$ cat config.mk
export PLATFORM = asap7
export DESIGN_NAME = aes_enc_ctrl
export DESIGN_NICKNAME = d
export VERILOG_FILES = /design/src/rtl/aes_enc_ctrl.sv
export SDC_FILE = /design/constraint.sdc
export NUM_CORES = 1
export LEC_CHECK = 0
export BUFFER_PORTS_ARGS = -buffer_cell BUFx2_ASAP7_75t_R
export CAP_MARGIN = 20
export CORE_UTILIZATION = 53
export CORNER = TC
export DETAILED_ROUTE_END_ITERATION = 8
export GPL_ROUTABILITY_DRIVEN = 0
export HOLD_SLACK_MARGIN = 3.0
export PLACE_DENSITY = 0.76
export RECOVER_POWER = 100
export SLEW_MARGIN = 20
export SYNTH_ARGS = -nofsm -noshare
export SYNTH_HDL_FRONTEND = slang
export SYNTH_SLANG_ARGS = --single-unit
$ cat constraint.sdc
# times in ps, capacitances in fF
create_clock -name clk -period 260 [get_ports clk]
set_clock_uncertainty 10 [all_clocks]
set_input_delay 52 -clock clk [delete_from_list [all_inputs] [get_ports clk]]
set_output_delay 52 -clock clk [all_outputs]
set_load 2 [all_outputs]
$ cat src/rtl/aes_enc_ctrl.sv
// AES-128 encryption round sequencer: runs the initial key-add round and rounds 1..NR,
// stalling on round-key availability, then holds the ciphertext until it is consumed.
module aes_enc_ctrl #(
    parameter int NR        = 10,
    parameter int ROUND_LAT = 3
) (
    input  logic       clk,
    input  logic       nrst,
    input  logic       start_valid_i,
    output logic       start_ready_o,
    input  logic       rnd_key_valid_i,
    output logic [3:0] rnd_idx_o,
    output logic       en_o,
    output logic       full_enc_o,
    output logic       zero_rnd_o,
    output logic       final_rnd_o,
    output logic       cipher_valid_o,
    input  logic       cipher_ready_i,
    output logic       busy_o
);
    localparam int CW = (ROUND_LAT > 1) ? $clog2(ROUND_LAT) : 1;
    localparam logic [CW-1:0] CYC_LAST = CW'(ROUND_LAT - 1);
    localparam logic [3:0]    RND_LAST = 4'(NR);

    typedef enum logic [1:0] {IDLE, ROUND0, ROUND, DONE} state_e;

    state_e        state_q, state_d;
    logic [3:0]    rnd_q, rnd_d;
    logic [CW-1:0] cyc_q, cyc_d;
    logic          adv;

    always_ff @(posedge clk) begin
        if (!nrst) begin
            state_q <= IDLE;
            rnd_q   <= '0;
            cyc_q   <= '0;
        end else begin
            state_q <= state_d;
            rnd_q   <= rnd_d;
            cyc_q   <= cyc_d;
        end
    end

    always_comb begin
        state_d        = state_q;
        rnd_d          = rnd_q;
        cyc_d          = cyc_q;
        adv            = 1'b0;
        start_ready_o  = 1'b0;
        busy_o         = 1'b0;
        en_o           = 1'b0;
        full_enc_o     = 1'b0;
        zero_rnd_o     = 1'b0;
        final_rnd_o    = 1'b0;
        cipher_valid_o = 1'b0;
        rnd_idx_o      = 4'd0;
        case (state_q)
            IDLE: begin
                start_ready_o = 1'b1;
                if (start_valid_i) begin
                    state_d = ROUND0;
                    rnd_d   = 4'd0;
                    cyc_d   = '0;
                end
            end
            ROUND0: begin
                busy_o     = 1'b1;
                en_o       = 1'b1;
                full_enc_o = 1'b1;
                zero_rnd_o = 1'b1;
                state_d    = ROUND;
                rnd_d      = 4'd1;
                cyc_d      = '0;
            end
            ROUND: begin
                busy_o      = 1'b1;
                rnd_idx_o   = rnd_q;
                final_rnd_o = (rnd_q == RND_LAST);
                // The key is only needed to launch a round; later cycles run regardless.
                adv         = (cyc_q != '0) || rnd_key_valid_i;
                en_o        = adv;
                if (adv) begin
                    if (cyc_q == CYC_LAST) begin
                        cyc_d = '0;
                        if (rnd_q == RND_LAST) begin
                            state_d = DONE;
                            rnd_d   = 4'd0;
                        end else begin
                            rnd_d = rnd_q + 4'd1;
                        end
                    end else begin
                        cyc_d = cyc_q + 1'b1;
                    end
                end
            end
            DONE: begin
                busy_o         = 1'b1;
                cipher_valid_o = 1'b1;
                if (cipher_ready_i) state_d = IDLE;
            end
            default: state_d = IDLE;
        endcase
    end
endmodule
Yosys cells after proc, flatten, opt, wreduce, memory -nomap -nowiden
Cells that the tools add are included.

cells by class
  shift operators = 0
  add/sub/neg operators = 2
  mux-type cells = 22
  reduce and logical (&&, ||, !) cells = 8
  div/mod/pow operators = 0
  multipliers = 0
  order comparisons = 0
  eq/ne operators = 10
  bitwise gates (word level) = 0

operators with widths
  cell                   number
  $mux W4                5
  $mux W2                8
  $pmux W4 S3            1
  $ne A2 B2 Y1 const B   5
  $pmux W2 S4            1
  $eq A2 B2 Y1 const B   3
  $pmux W2 S3            1
  $mux W1                5
  $reduce_and A5 Y1      1
  $add A4 B1 Y4 const B  1
  $eq A4 B4 Y1 const B   1
  $reduce_and A4 Y1      1
  $reduce_and A3 Y1      1
  $reduce_bool A3 Y1     1
  $reduce_or A3 Y1       1
  $add A2 B1 Y2 const B  1
  $eq A2 B1 Y1 const B   1
  $logic_not A2 Y1       1
  $pmux W1 S2            1
  $reduce_bool A2 Y1     1
  $logic_or A1 B1 Y1     1

storage, ports and cells
  memories = 0
  bits in read-only memories = 0
  latch bits = 0
  register bits = 8
  memory bits (writable) = 0
  word-level logic and storage cells = 45
  output and inout port bits = 11

Longest topological paths before layout
Gate-level depths: netlist of the first run.

  word-level depth = 5
  mapped depth = 6

Least setup slack after synthesis of the first run
No wires, ideal clock.

  path type = reg-to-reg
  start point = reg state_q[0]
  end point = reg rnd_q[1]
  slack = 43.3 ps
  data arrival time = 186.3 ps
  clock period less this slack = 216.7 ps
  required time = 229.6 ps
  library setup time = 20.4 ps
  cell stages (with the launch flop) = 6
  path through = DFFHQNx1 > BUFx3 > AND2x2 > AOI21x1 > AO211x2 > AO33x2

on the way
  longest elaborated chain between the ends = 3

RTL lines
  what                                                                        RTL line  text
  start, declared                                                             27        state_e state_q, state_d;
  start signal, assigned                                                      38        state_q <= state_d;
  $eq A2 B2 Y1, or another cell as far along                                  57        case (state_q)
  $ne A2 B2 Y1 (no source line) / $reduce_bool A3 Y1 (equally long branches)  -
  $reduce_and A4 Y1 (no source line)                                          -
  end signal, assigned                                                        39        rnd_q <= rnd_d;
  end, declared                                                               28        logic [3:0] rnd_q, rnd_d;

Parallel ways exist; a longest one is shown, timed or not.
A chain may end at the register's enable or synchronous reset.

Worst setup path after layout of the first run
  start point = reg state_q[0]
  end point = out en_o

on the way
  longest elaborated chain between the ends = 2

RTL lines
  what                                                 RTL line  text
  $eq A2 B2 Y1 / $eq A2 B1 Y1 (equally long branches)  57
  $pmux W1 S2 *                                        57
  end, declared                                        13        output logic en_o,

Every way passes the cells marked *; elsewhere a longest branch is shown, timed or not.

==> results.py, run 1 <==
metrics = {
    "synth": {
        "synth_top_cell_area_share_pct": 25.28,
        "synth_area_um2": 9.229,
        "synth_comb_area_leader": "simple AND/OR/NAND/NOR gates",
        "ys_seq_elements": 8,
        "synth_fp_nets": 81,
        "synth_compound_area_share_pct": 29.38,
        "synthAdderAreaFrac_pct": 0,
        "yosys.area_share.simple_pct": 32.23,
        "synth_top_cell_by_area": "DFFHQNx1",
        "syn_avg_cell_area_um2": 0.1214,
        "synth_area_leaders": "DFFHQNx1 25%, AND3x1 6.6%, OA221x2 5.1%",
        "synthCells": 76,
        "yosys_warnings": 1,
        "synth-xor-area-share_pct": 1.738,
        "ys_seq_area_share_pct": 25.28,
        "ys_types": 29,
    },
    "worst_setup_path": {
        "cp-endpoint": "en_o",
        "ff2ff_setup_slack_ps": 13,
        "crit_required_ps": 198,
        "startpoint": "state_q[0]$_SDFFE_PN0P_",
        "ff2ff_path_depth": 5,
        "cp_top_family": "flip-flops",
        "r2r-end": "rnd_q[1]$_SDFFE_PN0P_",
        "worstSetupPathDepth": 4,
        "max_stage_delay_ps": 69,
        "cp_max_fo": 4,
        "crit_path_cell_trace": "INVx2, AND2x2, AO21x1, BUFx3",
        "critPathArrivalTime_ps": 201,
        "rr_startpoint": "state_q[1]$_SDFFE_PN0P_",
        "worstSetupPathType": "flop to output port",
        "crit_slowest_cell": "DFFHQNx1",
        "start_kind": "flop",
        "critPathCaptureType": "output port",
        "path_buf_inv": 2,
    },
    "floorplan": {
        "initial_core_util_pct": 55.53,
        "die_x_um": 6.172,
        "die_h_um": 6.172,
        "rows": 15,
        "die-area_um2": 38.09,
        "ios": 16,
        "core_area_um2": 16.62,
    },
    "clock_network": {
        "cts_sinks": 8,
        "cts-root-buf": "BUFx2",
        "clock_latency_ps": 38,
        "clk_pin_slew_ps": 17,
        "holdBufCountCts": 0,
        "numCtsBuffers": 3,
        "cts_tree": "done",
        "cts_htree_levels": 1,
        "clockBufferDepth": 2,
    },
    "route": {
        "vias": 827,
        "avgRoutedWirePerCell_um": 1.644,
        "firstDrtPassIters": 2,
        "drc_errors": 0,
        "vias_per_cell": 6.265,
        "drtIter0Drc": 10,
        "routed_wl_um": 217,
        "antenna_left": 0,
    },
    "power": {
        "leakagePower_nw": 12.40,
        "p_comb_share_pct": 50.0,
        "seqPwrFrac_pct": 32.3,
        "vdd_drop_max_mv": 3.101,
        "switching_share_pct": 36.97,
        "p_per_area_nw_per_um2": 11370,
        "cell_internal_pwr_uw": 89.35,
        "p_switching_uw": 52.41,
        "clkPwrFrac_pct": 17.6,
    },
    "sta": {
        "finalCritPeriodShare_pct": 101.3,
        "relSlewSlack_pct": 82.71,
        "setup_viol": 5,
        "rsz0062_at_grt": "yes",
        "final-max-slew-violation-count": 0,
        "period_minus_slack_ps": 263.3,
        "fin_ws_ps": -3.283,
        "hold_violations": 0,
        "worstMarginPinSlew_ps": 55.34,
        "achievable-frequency_mhz": 3798,
    },
    "placed_design": {
        "post-place-cells": 120,
        "placed_area_um2": 11.08,
        "port_buffers": 15,
        "dp_hpwl_um": 146.4,
    },
    "global_routing": {
        "grt_first_pass_wirelength_um": 334,
        "grt_pass1_vias": 753,
        "grt_max_degree": 10,
        "grt_overflow": 0,
        "grt_usage_pct": 7.268,
    },
    "final_layout": {
        "nets": 109,
        "utilization_pct": 75.00,
        "area_growth_pct": 35.07,
        "drive_above_1_share_pct": 56.86,
        "fillers": 75,
        "instances_no_fill": 132,
        "fin_area_um2": 12.47,
        "num_antenna_cells": 0,
    },
    "flow_run": {
        "cap_violations": 0,
    },
    "run_status": {
        "violations": "setup timing",
        "status": "complete, but fails checks",
    },
    "hold_path": {
        "hold_class": "input pin to flop",
    },
}
## worst min-delay path by stage
| stage | end | slack [ps] | cells past startpoint | startpoint |
|---|---|---|---|---|
| 3_5_place_dp | state_q[1]$_SDFFE_PN0P_ | 66 | 2 | cipher_ready_i |
| 6_report | state_q[1]$_SDFFE_PN0P_ | 23 | 2 | cipher_ready_i |
| 2_1_floorplan | state_q[1]$_SDFFE_PN0P_ | 45 | 1 | cipher_ready_i |
| 5_1_grt | state_q[1]$_SDFFE_PN0P_ | 21 | 2 | cipher_ready_i |
| 3_3_place_gp | state_q[1]$_SDFFE_PN0P_ | 68 | 2 | cipher_ready_i |
| 4_1_cts | state_q[1]$_SDFFE_PN0P_ | 24 | 2 | cipher_ready_i |
## per-layer routing
layer | wire (um) | vias to the layer above | track usage, %
M1 | - | 321 | -
M2 | 79 | 424 | 16.00
M3 | 102 | 71 | 13.83
M4 | 27 | 11 | 3.279
M5 | 7 | 0 | 2.521
M6 | 0 | 0 | 0
M7 | 0 | - | 0
## final cells by class
type / count / area (um2) / share of cell area, %
repair inverters: 1 / 0.04374 / 0.3509
well taps: 30 / 0.8748 / 7.018
inverters: 12 / 0.6124 / 4.912
repair buffers: 27 / 2.464 / 19.77
multi-input cells: 51 / 5.905 / 47.37
flip-flops and latches: 8 / 2.347 / 18.83
clock buffers: 3 / 0.2187 / 1.754
## stage by stage
stage	hold WS, ps	setup WS (ps)	power [mW]	TNS, ps
after global routing	21.05	-6.942	0.1458	-33.76
after floorplan	45.07	43.28	0.09238	0
after detailed placement	66.38	30.34	0.1033	0
after CTS	24.16	-1.360	0.1342	-1.953
after global placement	68.30	31.95	0.1035	0
final	22.51	-3.283	0.1418	-7.319
## cells by family after synthesis
logic type	after synthesis
xor gates and xnor gates	1
buffers and inverters	17
and+or+nand+nor	31
DFF	8
AOI/OAI and AO/OA	19
## timing repair
action,CTS,global route
setup endpoints to repair,3,7
setup buffers,4,4
pin swaps,1,1
cloned,0,1
resized for setup,11,4
## power by group through the flow
stage	clock [mW]	sequential, mW	combinational, mW
final	0.0250	0.0458	0.0710
after global routing	0.0267	0.0459	0.0731
after CTS	0.0251	0.0451	0.0640
after detailed placement	0	0.0463	0.0570
after global placement	0	0.0463	0.0572
after floorplan	0	0.0447	0.0477
## registers in the layout, indices dropped and copies added, names as in the netlist
| name | cells |
|---|---|
| state_q | 2 |
| cyc_q | 2 |
| rnd_q | 4 |
## cells in the final DEF (no fill, tap or decap), types with 2 or more instances in the layout
master    count
AND4x1        2
AO33x2        2
OA221x2       2
OR3x1         3
AO221x1       2
BUFx6f        4
OA211x2       2
INVx1         9
OR2x2         4
NAND2x1       2
INVx2         2
AND2x2        4
BUFx3        14
OA21x2        3
INVx3         2
AND3x1        7
DFFHQNx1      7
AOI21x1       2
BUFx2        12
AO21x1        3
NOR2x1        3
## synthesized netlist by cell type, drive strengths merged
master / instances
AND2: 5
AND3: 7
AND4: 2
AO21: 3
AO211: 1
AO221: 2
AO33: 2
AOI21: 2
AOI211: 1
BUF: 5
DFFHQN: 8
INV: 12
NAND2: 3
NOR2: 4
NOR3: 1
OA21: 3
OA211: 2
OA221: 2
OA31: 1
OR2: 4
OR3: 3
OR4: 1
OR5: 1
XOR2: 1
No activity file was read; power rests on OpenSTA's default activity.
==> run 2: changes to the inputs <==
--- a/config.mk
+++ b/config.mk
@@ -11,6 +11,7 @@
 export CORNER = TC
 export DETAILED_ROUTE_END_ITERATION = 8
 export GPL_ROUTABILITY_DRIVEN = 0
+export GPL_TIMING_DRIVEN = 0
 export HOLD_SLACK_MARGIN = 3.0
 export PLACE_DENSITY = 0.76
 export RECOVER_POWER = 100
==> run 2 against run 1 <==
The flow now finishes without violations. Maximum frequency up 3.0%. First-iteration DRC count rose to 2.7 times the previous value. Final cell count grew 3.0%. Sequential cell count did not move. Cell area rose by 2.8%. Via count decreased by 0.12%. Non-clock buffer count increased by 4. Sequential power shrank 4.4%. Largest power group unchanged.
==> results.py, run 2 (synthesis results as in run 1) <==
metrics = {
    "run_status": {
        "status": "completed",
    },
    "global_routing": {
        "grt_overflow": 0,
        "grt_max_degree": 11,
        "grt_pass1_vias": 716,
        "grt_first_pass_wirelength_um": 302,
        "grt_usage_pct": 6.714,
    },
    "route": {
        "antenna_left": 0,
        "drtIter0Drc": 27,
        "avgRoutedWirePerCell_um": 1.544,
        "firstDrtPassIters": 3,
        "vias": 826,
        "routed_wl_um": 210,
        "drc_errors": 0,
        "vias_per_cell": 6.074,
    },
    "placed_design": {
        "post-place-cells": 120,
        "dp_slack_ps": 32.50,
        "dp_hpwl_um": 137.4,
        "port_buffers": 14,
        "placed_area_um2": 11.12,
    },
    "worst_setup_path": {
        "critPathCaptureType": "output port",
        "crit_required_ps": 198,
        "rr_startpoint": "state_q[1]$_SDFFE_PN0P_",
        "ff2ff_setup_slack_ps": 10,
        "crit_path_cell_trace": "INVx2, AND4x1, AND2x2, BUFx2",
        "crit_slowest_cell": "DFFHQNx1",
        "max_stage_delay_ps": 59,
        "worstSetupPathType": "flop to output port",
        "path_buf_inv": 2,
        "critPathArrivalTime_ps": 194,
        "r2r-end": "rnd_q[1]$_SDFFE_PN0P_",
        "start_kind": "flop",
        "ff2ff_path_depth": 6,
        "cp_top_family": "flip-flops",
        "cp_max_fo": 4,
    },
    "sta": {
        "relSlewSlack_pct": 83.24,
        "setup_viol": 0,
        "final-max-slew-violation-count": 0,
        "achievable-frequency_mhz": 3914,
        "rsz0062_at_grt": "no",
        "period_minus_slack_ps": 255.5,
        "fin_ws_ps": 4.487,
        "finalCritPeriodShare_pct": 98.27,
        "hold_violations": 0,
        "worstMarginPinSlew_ps": 53.64,
    },
    "clock_network": {
        "cts_tree": "done",
        "cts_htree_levels": 1,
        "cts-root-buf": "BUFx2",
        "numCtsBuffers": 3,
        "clk_pin_slew_ps": 16,
        "clock_latency_ps": 38,
        "holdBufCountCts": 0,
        "cts_sinks": 8,
        "clockBufferDepth": 2,
    },
    "power": {
        "leakagePower_nw": 12.82,
        "finalPower_uw": 145.1,
        "vdd_drop_max_mv": 3.586,
        "p_per_area_nw_per_um2": 11320,
    },
    "final_layout": {
        "layout_commonest_cell": "BUFx2",
        "instances_no_fill": 136,
        "area_growth_pct": 38.86,
        "fin_area_um2": 12.82,
        "num_antenna_cells": 0,
        "largest_reg_flops": 4,
        "drive_above_1_share_pct": 58.49,
        "final_cell_mix": "20 x BUFx2, 10 x BUFx3, 8 x INVx1, 8 x DFFHQNx1, 7 x AND3x1",
        "biggestRegsByFlops": "rnd_q: 4 flops, cyc_q: 2 flops, state_q: 2 flops",
        "nets": 113,
        "utilization_pct": 77.11,
        "regMostFlops": "rnd_q",
    },
    "floorplan": {
        "die_x_um": 6.172,
        "rows": 15,
        "ios": 16,
        "die-area_um2": 38.09,
        "initial_core_util_pct": 55.53,
        "core_area_um2": 16.62,
        "die_h_um": 6.172,
    },
    "hold_path": {
        "whs_endpoint": "state_q[1]$_SDFFE_PN0P_",
        "hold_class": "input pin to flop",
        "hold_start": "cipher_ready_i",
        "hold-path-cell-count": 2,
    },
    "flow_run": {
        "cap_violations": 0,
    },
}
-- run 2: changes by cell type in the layout (fill, tap and decap cells not counted), sizes merged --
cell  change
BUF       +4
-- run 2: area by class of cell --
cell class	count	area, um2
plain buffers	5	0.5540
clock buffers	3	0.2187
fillers	86	3.805
inverters	12	0.6707
multi-input cells	51	5.963
flip-flops and latches	8	2.333
well taps	30	0.8748
repair buffers	26	2.114
repair inverters	1	0.08748
-- run 2: worst max path at each step --
| stage | slack, ps | endpoint | depth (start not counted) | start |
|---|---|---|---|---|
| global route | 0.5 | final_rnd_o | 4 | rnd_q[1]$_SDFFE_PN0P_ |
| finish | 4 | final_rnd_o | 4 | rnd_q[3]$_SDFFE_PN0P_ |
| detailed placement | 32 | en_o | 5 | state_q[0]$_SDFFE_PN0P_ |
| CTS | -2 | en_o | 5 | state_q[0]$_SDFFE_PN0P_ |
| floorplan | 43 | rnd_q[1]$_SDFFE_PN0P_ | 5 | state_q[0]$_SDFFE_PN0P_ |
| global placement | 32 | en_o | 5 | state_q[0]$_SDFFE_PN0P_ |
-- run 2: layer usage --
| layer | GRT usage (%) | up-vias | wire length (um) |
|---|---|---|---|
| M5 | 4.082 | 0 | 10 |
| M7 | 0 | - | 0 |
| M3 | 10.79 | 61 | 95 |
| M6 | 0 | 0 | 0 |
| M2 | 15.44 | 424 | 79 |
| M1 | - | 329 | - |
| M4 | 3.162 | 12 | 25 |
-- run 2: timing repair --
| action | CTS | global route |
|---|---|---|
| resized for setup | 3 | 10 |
| pin swaps | 0 | 1 |
| endpoints found under the hold margin | 0 | 0 |
| setup buffers | 2 | 10 |
| endpoints found under the setup margin | 5 | 7 |
| gates cloned | 0 | 1 |
-- run 2: power by group --
| part | internal, mW | total (mW) | switching (mW) |
|---|---|---|---|
| Combinational | 0.0384 | 0.0770 | 0.0386 |
| Sequential | 0.0413 | 0.0438 | 0.00245 |
| Clock | 0.0118 | 0.0244 | 0.0126 |
-- run 2: stage by stage --
step / setup TNS [ps] / hold WS (ps)
after floorplan: 0 / 45.07
after global placement: 0 / 64.63
after detailed placement: 0 / 65.69
after CTS: -1.791 / 22.84
after global routing: 0 / 22.56
final: 0 / 23.36
==> run 3: changes to the inputs <==
--- a/config.mk
+++ b/config.mk
@@ -13,6 +13,7 @@
 export GPL_ROUTABILITY_DRIVEN = 0
 export GPL_TIMING_DRIVEN = 0
 export HOLD_SLACK_MARGIN = 3.0
+export MAX_ROUTING_LAYER = M5
 export PLACE_DENSITY = 0.76
 export RECOVER_POWER = 100
 export SLEW_MARGIN = 20
==> run 3 against run 2 <==
Critical path depth unchanged. Non-clock buffer count unchanged. Sequential cell count is the same. First-iteration DRC count shrank 7.4%. Sequential share of layout area stayed put. Largest power group unchanged. Sequential power about the same. Count of clock-buffer cells in the layout did not move. Worst hold slack got worse by 0.27 ps. Highest routed layer unchanged. Maximum frequency increased by 0.10%. Setup slack better by 0.26 ps. Cell area unchanged.
==> results.py, run 3 (synthesis results as in run 1) <==
metrics = {
    "worst_setup_path": {
        "ff2ff_setup_slack_ps": 10,
        "cp_max_fo": 4,
        "rr_startpoint": "state_q[1]$_SDFFE_PN0P_",
        "ff2ff_path_depth": 6,
        "startpoint": "rnd_q[3]$_SDFFE_PN0P_",
        "cp-endpoint": "final_rnd_o",
        "r2r-end": "rnd_q[1]$_SDFFE_PN0P_",
        "crit_required_ps": 198,
        "worstSetupPathType": "flop to output port",
        "critPathArrivalTime_ps": 193,
        "critPathCaptureType": "output port",
        "start_kind": "flop",
    },
    "final_layout": {
        "utilization_pct": 77.11,
        "largest_reg_flops": 4,
        "regMostFlops": "rnd_q",
        "final_cell_mix": "20 x BUFx2, 10 x BUFx3, 8 x INVx1, 8 x DFFHQNx1, 7 x AND3x1",
        "fillers": 86,
        "area_growth_pct": 38.86,
        "num_antenna_cells": 0,
        "biggestRegsByFlops": "rnd_q: 4 flops, cyc_q: 2 flops, state_q: 2 flops",
        "nets": 113,
        "layout_commonest_cell": "BUFx2",
        "fin_area_um2": 12.82,
        "drive_above_1_share_pct": 58.49,
    },
    "floorplan": {
        "rows": 15,
        "die_x_um": 6.172,
        "initial_core_util_pct": 55.53,
        "die_h_um": 6.172,
        "ios": 16,
        "die-area_um2": 38.09,
        "core_area_um2": 16.62,
    },
    "clock_network": {
        "cts_sinks": 8,
        "numCtsBuffers": 3,
        "cts_htree_levels": 1,
        "clockBufferDepth": 2,
        "clock_latency_ps": 38,
        "cts_tree": "done",
        "holdBufCountCts": 0,
        "clk_pin_slew_ps": 16,
        "cts-root-buf": "BUFx2",
    },
    "power": {
        "leakagePower_nw": 12.82,
        "p_per_area_nw_per_um2": 11320,
        "finalPower_uw": 145.1,
        "vdd_drop_max_mv": 3.581,
    },
    "sta": {
        "hold_violations": 0,
        "achievable-frequency_mhz": 3918,
        "final-max-slew-violation-count": 0,
        "worstMarginPinSlew_ps": 53.17,
        "whs_ps": 23.09,
        "finalCritPeriodShare_pct": 98.17,
        "setup_viol": 0,
        "period_minus_slack_ps": 255.2,
        "rsz0062_at_grt": "no",
        "fin_ws_ps": 4.752,
        "relSlewSlack_pct": 83.38,
    },
    "global_routing": {
        "grt_usage_pct": 8.777,
        "grt_overflow": 0,
        "grt_max_degree": 11,
        "grt_first_pass_wirelength_um": 302,
        "grt_pass1_vias": 716,
    },
    "route": {
        "drc_errors": 0,
        "wl_m2_um": 85,
        "route.m3.wl_um": 95,
        "firstDrtPassIters": 3,
        "antenna_left": 0,
        "drtIter0Drc": 25,
        "vias_per_cell": 6.037,
        "avgRoutedWirePerCell_um": 1.551,
        "vias": 821,
        "m4_length_um": 19,
        "routed_wl_um": 211,
    },
    "placed_design": {
        "placed_area_um2": 11.12,
        "port_buffers": 14,
        "dp_slack_ps": 32.47,
        "dp_hpwl_um": 137.4,
    },
    "flow_run": {
        "cap_violations": 0,
    },
    "run_status": {
        "status": "completed",
    },
    "hold_path": {
        "hold_class": "input pin to flop",
    },
}
==> run 3: cell counts in the layout (fill, tap and decap cells not counted) <==
Identical to the previous run, type by type.
==> run 3: final cells by class <==
cell class	instances	area [um2]	share of cell area, %
sequential	8	2.333	18.20
timing repair inverter	1	0.08748	0.6826
inverter	12	0.6707	5.233
clock buffer	3	0.2187	1.706
buffer	5	0.5540	4.323
timing repair buffer	26	2.114	16.50
tap	30	0.8748	6.826
multi-input combinational	51	5.963	46.53
==> run 3: metal layers <==
metal / part of all wire (%) / global-route usage [%]
M2: 40 / 16.49
M5: 5.2 / 4.202
M3: 45 / 10.70
M7: 0 / -
M4: 9.0 / 2.108
M6: 0 / -
==> run 3: report_power, final <==
part / switching (mW) / internal (mW) / leakage (nW) / total [mW]
clock: 0.0126 / 0.0118 / 0.205 / 0.0244
combinational: 0.0386 / 0.0384 / 10.8 / 0.0770
sequential: 0.00245 / 0.0413 / 1.77 / 0.0438
total: 0.0536 / 0.0915 / 12.8 / 0.145
==> run 3: timing repair <==
item,4_1_cts,5_1_grt
hold endpoints to repair,0,0
setup buffers,2,10
resized for setup,3,10
setup endpoints to repair,5,7
pin swaps,0,1
gates cloned,0,1
==> run 3: stage by stage <==
stage                     std cells  TNS [ps]
after global placement          120         0
final                           136         0
after floorplan                  76         0
after detailed placement        120         0
after global routing            136         0
after CTS                       125    -1.846
==> run 3: critical path, cell delays in order (launching register included) <==
cell	delay, ps
DFFHQNx1	59
INVx2	17
AND4x1	36
AND2x2	22
BUFx2	20
==> run 3: worst min-delay path by stage <==
stage                                          to  slack (ps)      startpoint  depth (start not counted)
final                     state_q[1]$_SDFFE_PN0P_          23  cipher_ready_i                          2
after global routing      state_q[1]$_SDFFE_PN0P_          23  cipher_ready_i                          2
after CTS                 state_q[1]$_SDFFE_PN0P_          23  cipher_ready_i                          2
after detailed placement  state_q[1]$_SDFFE_PN0P_          66  cipher_ready_i                          2
after global placement    state_q[1]$_SDFFE_PN0P_          65  cipher_ready_i                          2
after floorplan           state_q[1]$_SDFFE_PN0P_          45  cipher_ready_i                          1
